==> src/rtl/cam_i2c_write_master.sv <==
// I2C write-only master for camera register programming: START, device address,
// register address, two data bytes (MSB first), STOP. Open-drain via *_oe outputs.
module cam_i2c_write_master #(
  parameter int unsigned CLK_DIV       = 125,
  parameter logic [6:0]  DEV_ADDR_CAM0 = 7'h48,
  parameter logic [6:0]  DEV_ADDR_CAM1 = 7'h49
) (
  input  logic        sysClk,
  input  logic        rst_n,
  input  logic [7:0]  cmd_addr,
  input  logic [15:0] cmd_data,
  input  logic        cmd_cam_id,
  input  logic        cmd_valid,
  output logic        cmd_ready,
  output logic        scl_oe,
  output logic        sda_oe,
  input  logic        sda_i,
  output logic        done,
  output logic        nack_err
);

  localparam int unsigned DIV_W    = (CLK_DIV > 1) ? $clog2(CLK_DIV) : 1;
  localparam logic [DIV_W-1:0] DIV_LAST = DIV_W'(CLK_DIV - 1);

  typedef enum logic [2:0] {IDLE, START, BYTE, ACK, STOP} state_t;

  state_t           state;
  logic [DIV_W-1:0] div_cnt;
  logic [1:0]       phase;
  logic [2:0]       bit_cnt;
  logic [1:0]       byte_cnt;
  logic [31:0]      shreg;
  logic             ack_smp;

  logic tick;
  logic nack_now;

  assign tick = (div_cnt == DIV_LAST);
  // With CLK_DIV=1 the sample cycle is also the decision cycle, so use the live line.
  assign nack_now = (div_cnt == '0) ? sda_i : ack_smp;

  // Line drive {scl_oe, sda_oe} for a given state, quarter-bit phase and data bit.
  function automatic logic [1:0] line_drive(input state_t s, input logic [1:0] q, input logic b);
    logic [1:0] d;
    d = 2'b00;
    case (s)
      START:   d = (q == 2'd3) ? 2'b11 : 2'b01;
      BYTE:    d = {~q[1], ~b};
      ACK:     d = {~q[1], 1'b0};
      STOP: begin
        case (q)
          2'd0:    d = 2'b11;
          2'd1:    d = 2'b01;
          default: d = 2'b00;
        endcase
      end
      default: d = 2'b00;
    endcase
    return d;
  endfunction

  always_ff @(posedge sysClk or negedge rst_n) begin
    if (!rst_n) begin
      state     <= IDLE;
      div_cnt   <= '0;
      phase     <= 2'd0;
      bit_cnt   <= 3'd0;
      byte_cnt  <= 2'd0;
      shreg     <= 32'd0;
      ack_smp   <= 1'b0;
      cmd_ready <= 1'b1;
      scl_oe    <= 1'b0;
      sda_oe    <= 1'b0;
      done      <= 1'b0;
      nack_err  <= 1'b0;
    end else begin
      done <= 1'b0;
      if (state == IDLE) begin
        if (cmd_valid) begin
          state            <= START;
          div_cnt          <= '0;
          phase            <= 2'd0;
          bit_cnt          <= 3'd0;
          byte_cnt         <= 2'd0;
          shreg            <= {(cmd_cam_id ? DEV_ADDR_CAM1 : DEV_ADDR_CAM0), 1'b0,
                               cmd_addr, cmd_data};
          nack_err         <= 1'b0;
          cmd_ready        <= 1'b0;
          {scl_oe, sda_oe} <= line_drive(START, 2'd0, 1'b0);
        end
      end else begin
        div_cnt <= tick ? '0 : div_cnt + DIV_W'(1);
        if (state == ACK && phase == 2'd3 && div_cnt == '0)
          ack_smp <= sda_i;
        if (tick) begin
          phase <= phase + 2'd1;
          if (phase != 2'd3) begin
            {scl_oe, sda_oe} <= line_drive(state, phase + 2'd1, shreg[31]);
          end else begin
            // End of a bit period: advance the protocol state.
            case (state)
              START: begin
                state            <= BYTE;
                {scl_oe, sda_oe} <= line_drive(BYTE, 2'd0, shreg[31]);
              end
              BYTE: begin
                shreg <= {shreg[30:0], 1'b0};
                if (bit_cnt == 3'd7) begin
                  bit_cnt          <= 3'd0;
                  state            <= ACK;
                  {scl_oe, sda_oe} <= line_drive(ACK, 2'd0, 1'b0);
                end else begin
                  bit_cnt          <= bit_cnt + 3'd1;
                  {scl_oe, sda_oe} <= line_drive(BYTE, 2'd0, shreg[30]);
                end
              end
              ACK: begin
                if (nack_now || byte_cnt == 2'd3) begin
                  byte_cnt         <= 2'd0;
                  nack_err         <= nack_now;
                  state            <= STOP;
                  {scl_oe, sda_oe} <= line_drive(STOP, 2'd0, 1'b0);
                end else begin
                  byte_cnt         <= byte_cnt + 2'd1;
                  state            <= BYTE;
                  {scl_oe, sda_oe} <= line_drive(BYTE, 2'd0, shreg[31]);
                end
              end
              STOP: begin
                state            <= IDLE;
                done             <= 1'b1;
                cmd_ready        <= 1'b1;
                {scl_oe, sda_oe} <= 2'b00;
              end
              default: begin
                state            <= IDLE;
                cmd_ready        <= 1'b1;
                {scl_oe, sda_oe} <= 2'b00;
              end
            endcase
          end
        end
      end
    end
  end

endmodule

==> config.mk <==
export PLATFORM = asap7
export DESIGN_NAME = cam_i2c_write_master
export DESIGN_NICKNAME = d
export VERILOG_FILES = /design/src/rtl/cam_i2c_write_master.sv
export SDC_FILE = /design/constraint.sdc
export NUM_CORES = 1
export LEC_CHECK = 0
export BUFFER_PORTS_ARGS = -buffer_cell BUFx4_ASAP7_75t_R
export CAP_MARGIN = 20
export CORE_MARGIN = 1
export CORE_UTILIZATION = 35
export CORNER = TC
export CTS_CLUSTER_DIAMETER = 30
export DETAILED_ROUTE_END_ITERATION = 10
export PLACE_DENSITY = 0.56
export SETUP_SLACK_MARGIN = 15.0
export SLEW_MARGIN = 10
export SYNTH_ARGS = -nofsm -noshare
export SYNTH_HDL_FRONTEND = slang
export SYNTH_SLANG_ARGS = --single-unit
==> constraint.sdc <==
# times in ps, capacitances in fF
create_clock -name sysClk -period 490 [get_ports sysClk]
set_clock_uncertainty 15 [all_clocks]
set_input_delay 98 -clock sysClk [delete_from_list [all_inputs] [get_ports sysClk]]
set_output_delay 98 -clock sysClk [all_outputs]
set_load 2 [all_outputs]
==> Flow_metrics.wiki, run 1 <==
{| class="wikitable"
! Metric !! Value
|-
| Status || finished clean
|-
| CP required || 531 ps
|-
| Area share of the largest cell type after synthesis || 48.34%
|-
| IO Count || 34
|-
| Post-synthesis sequential area ratio || just under 50%
|-
| Die X || 13.10 um
|-
| Num CTS Buffers || 5
|-
| Core footprint || about 120 um^2
|-
| Worst-case clock buffer depth || 2
|-
| Largest vdd supply drop || 1.650 mV
|-
| # resized after CTS || 0
|-
| Max frequency || 2675 MHz
|-
| Number of clock sinks || between 50 and 60
|-
| Startpoint type of the worst setup path || register
|-
| M4 wire length || 37 um
|-
| Initial Util || 36.07%
|-
| GRT Overall Usage || 5.791%
|-
| Synthesized area || 43.13 um^2
|-
| Worst slack, placed || between 100 and 150 ps
|-
| Share of cells above drive strength 1 || 25.34%
|-
| Slack of the worst reg-to-reg path || 116 ps
|-
| Via count of the routed design || 2843
|-
| Worst min path class || in -> async
|-
| Vias in the first global route || 2777
|-
| Post-layout net count || 391
|-
| Register bit total from synthesis || between 50 and 60
|-
| Total of warnings raised by yosys || 1
|-
| Full die area || ~170 um^2
|-
| Max-cap check violation count || 0
|-
| Clock root buffer master || BUFx4_ASAP7_75t_R
|-
| Fin Setup TNS || 0 ps
|-
| Global-route wire length before repair || 1278 um
|-
| 1st-iter DRT viols || 99
|-
| Worst slew slack as a fraction of its limit || around 47%
|-
| CTS tree || built
|-
| Library cell occupying the most area in the post-synthesis netlist || DFFASRHQNx1_ASAP7_75t_R
|-
| Unrepaired setup endpoints after global routing || no
|-
| Drt drc || 0
|-
| Total setup buffers inserted after CTS || 0
|-
| Post-route setup slack || roughly 120 ps
|-
| H-tree Lvls || 2
|-
| Number of non-filler instances in the completed layout || 443
|-
| Final worst path period need || 373.9 ps
|-
| Mean Syn Cell Area || 0.1529 um^2
|-
| Count of final hold-check violations || 0
|-
| Max-slew violation count || 0
|-
| Leak Pwr || 0.04226 uW
|-
| Total global routing overflow || 0
|-
| Global placement routability congestion || 0.5162
|-
| Arrival time worst endpoint || 415 ps
|-
| Clk slew on worst S/H paths || 30 ps
|-
| Ant diodes || 0
|-
| Finish-stage setup viols || 0
|-
| Endpoint kind of the worst setup timing path || register
|-
| Syn-to-layout area delta || 17.68%
|-
| Number of standard cells after synthesis || roughly 280
|-
| Number of placed instances, taps included || between 400 and 500
|-
| CP Max Fanout || 29
|-
| Critical register-to-register path startpoint || div_cnt[4]
|-
| Post-route fraction of the period consumed by the critical path || between 70% and 80%
|-
| Row Count || 40
|-
| Routed wire length || 760 um
|-
| WL M3 || about 370 um
|-
| Sum of net half-perimeters after detailed placement || between 500 and 600 um
|-
| 1st-pass router iterations || 3
|-
| Port Buffer Count || 33
|-
| Die span in y || 13.10 um
|-
| Critical path class || reg -> reg
|-
| Count of antenna-violating nets left after detailed routing || 0
|-
| Source-to-sink clock delay at the later pin of the worst-skew pair || 60 ps
|-
| Hold-fix buffers at CTS || 0
|-
| Critical Path Start || div_cnt[4]
|-
| Maximum number of pins on one net before global-route repair || 56
|-
| WL/cell || 1.716 um
|-
| Total routed wire length on the M2 layer || 319 um
|-
| Vias per std cell || between 6 and 7
|-
| Main area contributors after synthesis || DFFASRHQNx1_ASAP7_75t_R, AOI21x1_ASAP7_75t_R, OA211x2_ASAP7_75t_R
|-
| Power Dens Cells || between 3000 and 4000 nW/um^2
|-
| Slew @ Worst Pin || 169.5 ps
|-
| Synth cell types || 33
|}
[state kept, by name, indices dropped and copies added, names as in the netlist]
name and flops:
cmd_ready 1, sda_oe 1, div_cnt 7, phase 2, shreg 32, done 1
bit_cnt 3, state 3, scl_oe 1, ack_smp 1, nack_err 1, byte_cnt 2
[metrics by stage]
step	total power [uW]	util, %	instance area, um^2	hold WS, ps
global route	196.2	42.45	50.75	41.88
floorplan	106.4	-	45.49	39.75
CTS	191.3	42.45	50.75	41.04
detailed placement	115.9	41.65	49.79	42.03
global placement	115.9	41.52	49.64	41.75
finish	189.0	42.45	50.75	38.49
[kinds of logic after synthesis]
family	synth area share, %
AOI/OAI and AO/OA	26.98
xor gates and xnor gates	0.3719
other	0.1014
buffers and inverters	6.930
and+or+nand+nor	17.28
DFF	48.34
[cells in the mapped netlist, drive strengths merged]
cell,count
AOI21,30
OA21,5
NOR3,1
XNOR2,1
NAND3,1
BUF,20
NOR2,7
OAI22,5
OR4,5
NAND2,34
OA211,26
AOI211,1
AO221,1
AO32,5
AO22,4
INV,23
AND4,4
OR2,5
TIEHI,1
AOI22,2
OR5,1
DFFASRHQN,55
AO21,16
OAI21,5
AND3,10
AND2,6
OA22,1
OR3,5
AND5,2
[metal layers]
metal / global-route usage, % / share of wire, % / up-vias
M1: - / - / 1102
M2: 13.35 / 42 / 1611
M3: 11.19 / 48 / 97
M4: 1.516 / 4.9 / 33
M5: 2.520 / 4.6 / 0
M6: 0 / 0 / 0
M7: 0 / 0 / -
[critical path: stages, from the launching register on]
cell	delay [ps]
DFFASRHQNx1_ASAP7_75t_R	78
OR4x1_ASAP7_75t_R	62
OR5x1_ASAP7_75t_R	71
AO21x2_ASAP7_75t_R	36
BUFx3_ASAP7_75t_R	48
AO32x1_ASAP7_75t_R	50
[where the power goes]
| group | internal, uW | leakage, uW | switching [uW] | total [uW] |
|---|---|---|---|---|
| Combinational | 5.16 | 0.0307 | 7.19 | 12.4 |
| Sequential | 99.9 | 0.0103 | 0 | 99.9 |
| Clock | 34.8 | 0.00122 | 41.8 | 76.7 |
[worst paths after layout]
path | cells past startpoint | to
max | 5 | shreg[0]
max in group asynchronous | 1 | cmd_ready
min | 1 | shreg[17]
min in group sysClk | 1 | shreg[5]
max reg2reg | 5 | shreg[0]
min reg2reg | 1 | shreg[5]
[area by class of cell]
class                      instances  area (um^2)
clock buffer                       7       0.8894
fill                             627        68.80
multi-input combinational        183        19.25
clock inverter                     1      0.07290
inverter                          23        1.006
tie                               55        2.406
sequential                        55        20.85
tap                               80        2.333
timing repair buffer              39        3.951
[layout by cell type (no fill, tap or decap), types with 4 or more instances in the layout]
master / count
AND4x1_ASAP7_75t_R: 4
TIEHIx1_ASAP7_75t_R: 55
OAI21x1_ASAP7_75t_R: 5
AO21x1_ASAP7_75t_R: 15
OA21x2_ASAP7_75t_R: 5
DFFASRHQNx1_ASAP7_75t_R: 55
OAI22x1_ASAP7_75t_R: 5
INVx1_ASAP7_75t_R: 23
OA211x2_ASAP7_75t_R: 26
BUFx3_ASAP7_75t_R: 5
AND3x1_ASAP7_75t_R: 10
OR3x1_ASAP7_75t_R: 5
NAND2x1_ASAP7_75t_R: 34
AO32x1_ASAP7_75t_R: 5
BUFx4_ASAP7_75t_R: 38
AOI21x1_ASAP7_75t_R: 30
AO22x1_ASAP7_75t_R: 4
NOR2x1_ASAP7_75t_R: 7
AND2x2_ASAP7_75t_R: 6
OR2x2_ASAP7_75t_R: 5
OR4x1_ASAP7_75t_R: 5
(Power assumes the default switching activity.)
==> run 2: changes to the inputs <==
clock period = 345 ps   (was 490 ps; I/O delays follow)
==> run 2 against run 1 <==
Net effect:
- die area unchanged
- total power rose by 41%
- non-clock buffer count is 14 higher
- design area increased by 2.5%
- worst setup slack worse by 93 ps
- clock power increased by 38%
- worst hold slack worse by 27 ps
- via count grew 3.0%
- cell count is 2.9% higher
- combinational power rose by 45%
- fmax grew 16%
==> Flow_metrics.wiki, run 2 (synthesized netlist as in run 1, its figures left out) <==
{| class="wikitable"
! Metric !! Value
|-
| Port Buffer Count || 33 (unchanged)
|-
| Fin Setup TNS || 0 ps (unchanged)
|-
| Hold-fix buffers at CTS || 0 (unchanged)
|-
| Ant diodes || 0 (unchanged)
|-
| IO Count || 34 (unchanged)
|-
| Full die area || 171.6 um^2 (unchanged)
|-
| Drt drc || 0 (unchanged)
|-
| Number of clock sinks || 55 (unchanged)
|-
| Max-cap check violation count || 0 (unchanged)
|-
| Unrepaired setup endpoints after global routing || no
|-
| Core footprint || 119.6 um^2 (unchanged)
|-
| Worst min path class || in -> async
|-
| Critical path class || reg -> reg
|-
| Worst-case clock buffer depth || 2 (unchanged)
|-
| Initial Util || 36.07% (unchanged)
|-
| CP required || 384 ps (-147 ps)
|-
| Syn-to-layout area delta || 20.62%
|-
| Slew @ Worst Pin || 126.1 ps (-43.43 ps)
|-
| GRT Overall Usage || 5.926% (+0.13 points)
|-
| Leading cell types in the layout, fill and taps excluded || DFFASRHQNx1_ASAP7_75t_R, TIEHIx1_ASAP7_75t_R, BUFx4_ASAP7_75t_R
|-
| Sum of net half-perimeters after detailed placement || 562 um (+7.6%)
|-
| Clk slew on worst S/H paths || 29 ps (about the same)
|-
| Worst hold margin || 11.12 ps (-27.37 ps)
|-
| Final worst path period need || 322.3 ps (-51.57 ps)
|-
| 1st-pass router iterations || 3 (unchanged)
|-
| Num CTS Buffers || 5 (unchanged)
|-
| Arrival time worst endpoint || 362 ps (-53 ps)
|-
| Max-slew violation count || 0 (unchanged)
|-
| Worst slew slack as a fraction of its limit || 60.59% (+14 points)
|-
| Die X || 13.10 um (unchanged)
|-
| Total global routing overflow || 0 (unchanged)
|-
| Global placement routability congestion || 0.5224 (+1.2%)
|-
| Count of final hold-check violations || 0 (unchanged)
|-
| Cell area after placement || 50.87 um^2 (+2.2%)
|-
| Finish-stage setup viols || 0 (unchanged)
|-
| Largest vdd supply drop || 2.770 mV (+68%)
|-
| CTS tree || built
|-
| Count of antenna-violating nets left after detailed routing || 0 (unchanged)
|-
| Post-route fraction of the period consumed by the critical path || 93.42% (+17 points)
|-
| Vias per std cell || 6.423 (about the same)
|-
| Post-layout net count || 405 (+3.6%)
|-
| Vias in the first global route || 2765 (-0.43%)
|-
| Max frequency || 3103 MHz (+16%)
|-
| Registers with the highest flip-flop counts || shreg x32, div_cnt x7
|-
| 1st-iter DRT viols || 61 (-38%)
|-
| Source-to-sink clock delay at the later pin of the worst-skew pair || 59 ps (about the same)
|-
| Power Dens Cells || 5118 nW/um^2 (+37%)
|-
| Total setup buffers inserted after CTS || 0 (unchanged)
|-
| Endpoint kind of the worst setup timing path || register
|-
| Clock root buffer master || BUFx4_ASAP7_75t_R
|-
| # resized after CTS || 0 (unchanged)
|-
| WL/cell || 1.732 um (+0.98%)
|-
| Largest Register || shreg
|-
| Status || finished clean
|-
| Row Count || 40 (unchanged)
|-
| Via count of the routed design || 2929 (+3.0%)
|-
| Layout Cell Area excl Fill || 52.02 um^2 (+2.5%)
|-
| Max FFs per register || 32 (unchanged)
|-
| Leak Pwr || 0.04537 uW (+7.4%)
|-
| CP Max Fanout || 22 (-24%)
|-
| Routed wire length || 790 um (+3.9%)
|-
| Global-route wire length before repair || 1288 um (+0.78%)
|-
| Maximum number of pins on one net before global-route repair || 51 (-8.9%)
|-
| Share of cells above drive strength 1 || 27.93% (+2.6 points)
|-
| Die span in y || 13.10 um (unchanged)
|-
| H-tree Lvls || 2 (unchanged)
|-
| Startpoint type of the worst setup path || register
|-
| Slack of the worst reg-to-reg path || 23 ps (-93 ps)
|}
-- run 2: cell count changes in the layout (fill, tap and decap cells not counted) --
cell	delta
INVx3_ASAP7_75t_R	-1
BUFx3_ASAP7_75t_R	+12
BUFx6f_ASAP7_75t_R	+2
-- run 2: path summary, 6_finish.rpt --
check                            startpoint   endpoint  depth (start not counted)
worst max-delay path             div_cnt[3]   shreg[0]                          5
worst min-delay path                  rst_n  shreg[19]                          1
min in group sysClk             cmd_data[0]   shreg[0]                          2
max in group asynchronous             rst_n   shreg[5]                          2
worst min register to register     shreg[2]   shreg[2]                          1
worst max register to register   div_cnt[3]   shreg[0]                          5
-- run 2: worst max-delay path, stage by stage (launching register included) --
cell and delay (ps):
DFFASRHQNx1_ASAP7_75t_R 69, OR4x1_ASAP7_75t_R 53, OR5x1_ASAP7_75t_R 51, AO21x2_ASAP7_75t_R 44, BUFx6f_ASAP7_75t_R 39, AO32x1_ASAP7_75t_R 39
-- run 2: through the flow --
step / total power, uW / std cells / worst slack [ps] / util, %
floorplan: 151.1 / 336 / 23.06 / -
global placement: 164.8 / 446 / 25.63 / 42.55
detailed placement: 164.9 / 446 / 22.02 / 42.55
CTS: 268.8 / 453 / 17.48 / 43.29
global route: 274.4 / 456 / 16.35 / 43.51
finish: 266.2 / 456 / 22.70 / 43.51
-- run 2: layout make-up --
type | count | area, um^2
repair buffers | 53 | 5.293
fillers | 633 | 67.53
inverters | 23 | 1.006
tie cells | 55 | 2.406
well taps | 80 | 2.333
clock buffers | 7 | 0.8894
flip-flops and latches | 55 | 20.85
multi-input cells | 183 | 19.25
-- run 2: power breakdown --
part,total (uW),switching [uW],internal (uW)
registers,142,0,142
logic,18.0,10.4,7.55
clock network,106,58.0,48.4
total,266,68.4,198
-- run 2: routing by layer --
metal / wire [um] / track usage [%] / part of all wire [%] / vias up
M5: 34 / 2.422 / 4.3 / 0
M7: 0 / 0 / 0 / -
M3: 396 / 11.66 / 50 / 105
M6: 0 / 0 / 0 / 0
M1: - / - / - / 1129
M4: 42 / 1.350 / 5.3 / 33
M2: 315 / 13.74 / 40 / 1662
==> run 3: changes to the inputs <==
CORE_ASPECT_RATIO = 0.7   (was unset)
==> run 3 against run 2 <==
Net effect:
- critical path depth rose by 1
- cell count is 3.3% lower
- core utilization is 1.4 points lower
- first-iteration DRC count down 36%
- via count grew 0.20%
- largest cell class unchanged
- largest power group unchanged
==> Flow_metrics.wiki, run 3 (synthesized netlist as in run 1, its figures left out) <==
{| class="wikitable"
! Metric !! Value
|-
| Via count of the routed design || 2935 (+0.20%)
|-
| Initial Util || 35.51% (-0.56 points)
|-
| Die span in y || 11.29 um (-14%)
|-
| Hold-fix buffers at CTS || 0 (unchanged)
|-
| Power Dens Cells || 4908 nW/um^2 (-4.1%)
|-
| CP required || 374 ps (-11 ps)
|-
| Vias in the first global route || 2735 (-1.1%)
|-
| Full die area || 172.3 um^2 (+0.41%)
|-
| Share of cells above drive strength 1 || 27.35% (-0.58 points)
|-
| Post-layout net count || 401 (-0.99%)
|-
| Max frequency || 3107 MHz (+0.16%)
|-
| Critical register-to-register path startpoint || div_cnt[3]
|-
| Final worst path period need || 321.8 ps (-0.4985 ps)
|-
| Slew @ Worst Pin || 152.7 ps (+26.64 ps)
|-
| WL/cell || 1.755 um (+1.3%)
|-
| Slack of the worst reg-to-reg path || 23 ps (about the same)
|-
| End of the worst register-to-register path || state[0]
|-
| Startpoint type of the worst setup path || register
|-
| 1st-iter DRT viols || 39 (-36%)
|-
| Max-slew violation count || 0 (unchanged)
|-
| H-tree Lvls || 2 (unchanged)
|-
| Critical path class || reg -> reg
|-
| Routed wire length || 774 um (-2.0%)
|-
| Syn-to-layout area delta || 18.63%
|-
| Max FFs per register || 32 (unchanged)
|-
| Fin Setup TNS || 0 ps (unchanged)
|-
| Row Count || 34 (-15%)
|-
| Vias per std cell || 6.655 (+3.6%)
|-
| Worst min path class || in -> async
|-
| CP Max Fanout || 6 (-73%)
|-
| GRT Overall Usage || 5.659% (-0.27 points)
|-
| Worst-case clock buffer depth || 2 (unchanged)
|-
| Clock root buffer master || BUFx4_ASAP7_75t_R
|-
| Status || finished clean
|-
| Largest Register || shreg
|-
| Critical path's slowest cell || DFFASRHQNx1_ASAP7_75t_R
|-
| Die X || 15.27 um (+17%)
|-
| Num CTS Buffers || 5 (unchanged)
|-
| Max-cap check violation count || 0 (unchanged)
|-
| Clk slew on worst S/H paths || 30 ps (about the same)
|-
| Reg2Reg Depth || 6 (+1)
|-
| Worst hold margin || 9.917 ps (-1.207 ps)
|-
| # resized after CTS || 0 (unchanged)
|-
| Arrival time worst endpoint || 350 ps (-11 ps)
|-
| 1st-pass router iterations || 3 (unchanged)
|-
| Number of clock sinks || 55 (unchanged)
|-
| Registers with the highest flip-flop counts || shreg x32, div_cnt x7
|-
| IO Count || 34 (unchanged)
|-
| Drt drc || 0 (unchanged)
|-
| Ant diodes || 0 (unchanged)
|-
| Unrepaired setup endpoints after global routing || no
|-
| Count of antenna-violating nets left after detailed routing || 0 (unchanged)
|-
| Post-route fraction of the period consumed by the critical path || 93.28% (-0.14 points)
|-
| Largest vdd supply drop || 1.738 mV (-37%)
|-
| Global placement routability congestion || 0.5491 (+5.1%)
|-
| Total setup buffers inserted after CTS || 0 (unchanged)
|-
| Sum of net half-perimeters after detailed placement || 546.1 um (-2.8%)
|-
| Source-to-sink clock delay at the later pin of the worst-skew pair || 59 ps (about the same)
|-
| Sum of internal, switching and leakage power || 251.1 uW (-5.7%)
|-
| Global-route wire length before repair || 1260 um (-2.2%)
|-
| Maximum number of pins on one net before global-route repair || 56 (+9.8%)
|-
| Endpoint kind of the worst setup timing path || register
|-
| Total global routing overflow || 0 (unchanged)
|-
| Cells along the critical path || OR4x1 -> OR5x1 -> BUFx3 -> NAND2x1 -> AND4x1 -> AO21x1
|-
| Leak Pwr || 0.04433 uW (-2.3%)
|-
| Crit-path max cell delay || 72 ps (+3 ps)
|-
| Post-Route Utilization || 42.12% (-1.4 points)
|-
| Worst slew slack as a fraction of its limit || 52.27% (-8.3 points)
|-
| Core footprint || 121.5 um^2 (+1.6%)
|-
| CTS tree || built
|-
| Port Buffer Count || 33 (unchanged)
|-
| Leading cell types in the layout, fill and taps excluded || DFFASRHQNx1_ASAP7_75t_R, TIEHIx1_ASAP7_75t_R, BUFx4_ASAP7_75t_R
|-
| Finish-stage setup viols || 0 (unchanged)
|-
| Count of final hold-check violations || 0 (unchanged)
|}
run 3: cell types whose count changed in the layout (fill, tap and decap cells not counted):
cell / previous run / this run
BUFx3_ASAP7_75t_R: 17 / 13
BUFx2_ASAP7_75t_R: 0 / 1
INVx3_ASAP7_75t_R: 0 / 2
BUFx8_ASAP7_75t_R: 1 / 0
BUFx10_ASAP7_75t_R: 1 / 0
run 3: worst max-delay path by stage:
| stage | startpoint | to | cells past startpoint |
|---|---|---|---|
| finish | div_cnt[3] | state[0] | 6 |
| global route | div_cnt[3] | state[0] | 6 |
| CTS | div_cnt[3] | state[0] | 6 |
| detailed placement | div_cnt[3] | state[0] | 6 |
| global placement | div_cnt[3] | state[2] | 6 |
| floorplan | div_cnt[4] | shreg[23] | 7 |
run 3: where the power goes:
part	total, uW	leakage [uW]	internal, uW	switching (uW)
Sequential	142	0.0103	142	0
Clock	91.7	0.000819	31.8	59.8
Combinational	17.5	0.0332	7.33	10.2
Total	251	0.0443	181	70.0
run 3: cell type report:
cell class              instances  area [um^2]
repair buffers                 49        4.943
flip-flops and latches         55        20.85
fillers                       626        70.29
clock buffers                   6       0.5832
tie cells                      55        2.406
inverters                      23        1.006
clock inverters                 2       0.1458
well taps                      68        1.983
multi-input cells             183        19.25
run 3: metal layers:
layer / routed length (um) / track usage, % / vias up
M4: 55 / 1.604 / 30
M1: - / - / 1122
M3: 352 / 10.43 / 122
M7: 0 / 0 / -
M6: 0 / 0 / 0
M2: 338 / 14.06 / 1661
M5: 27 / 1.710 / 0
run 3: through the flow:
stage,setup slack (ps),std cells,instance area (um^2)
2_1_floorplan,23.06,336,45.49
3_3_place_gp,30.35,432,50.34
3_5_place_dp,26.87,432,50.34
4_1_cts,22.53,440,51.07
5_1_grt,16.93,441,51.16
6_report,23.19,441,51.16
run 3: critical path: cells and delay by family (launching register included):
kind	cells	cell delay, ps
flops	1	72
compound gates	1	16
buf+inv	1	28
simple gates	4	174
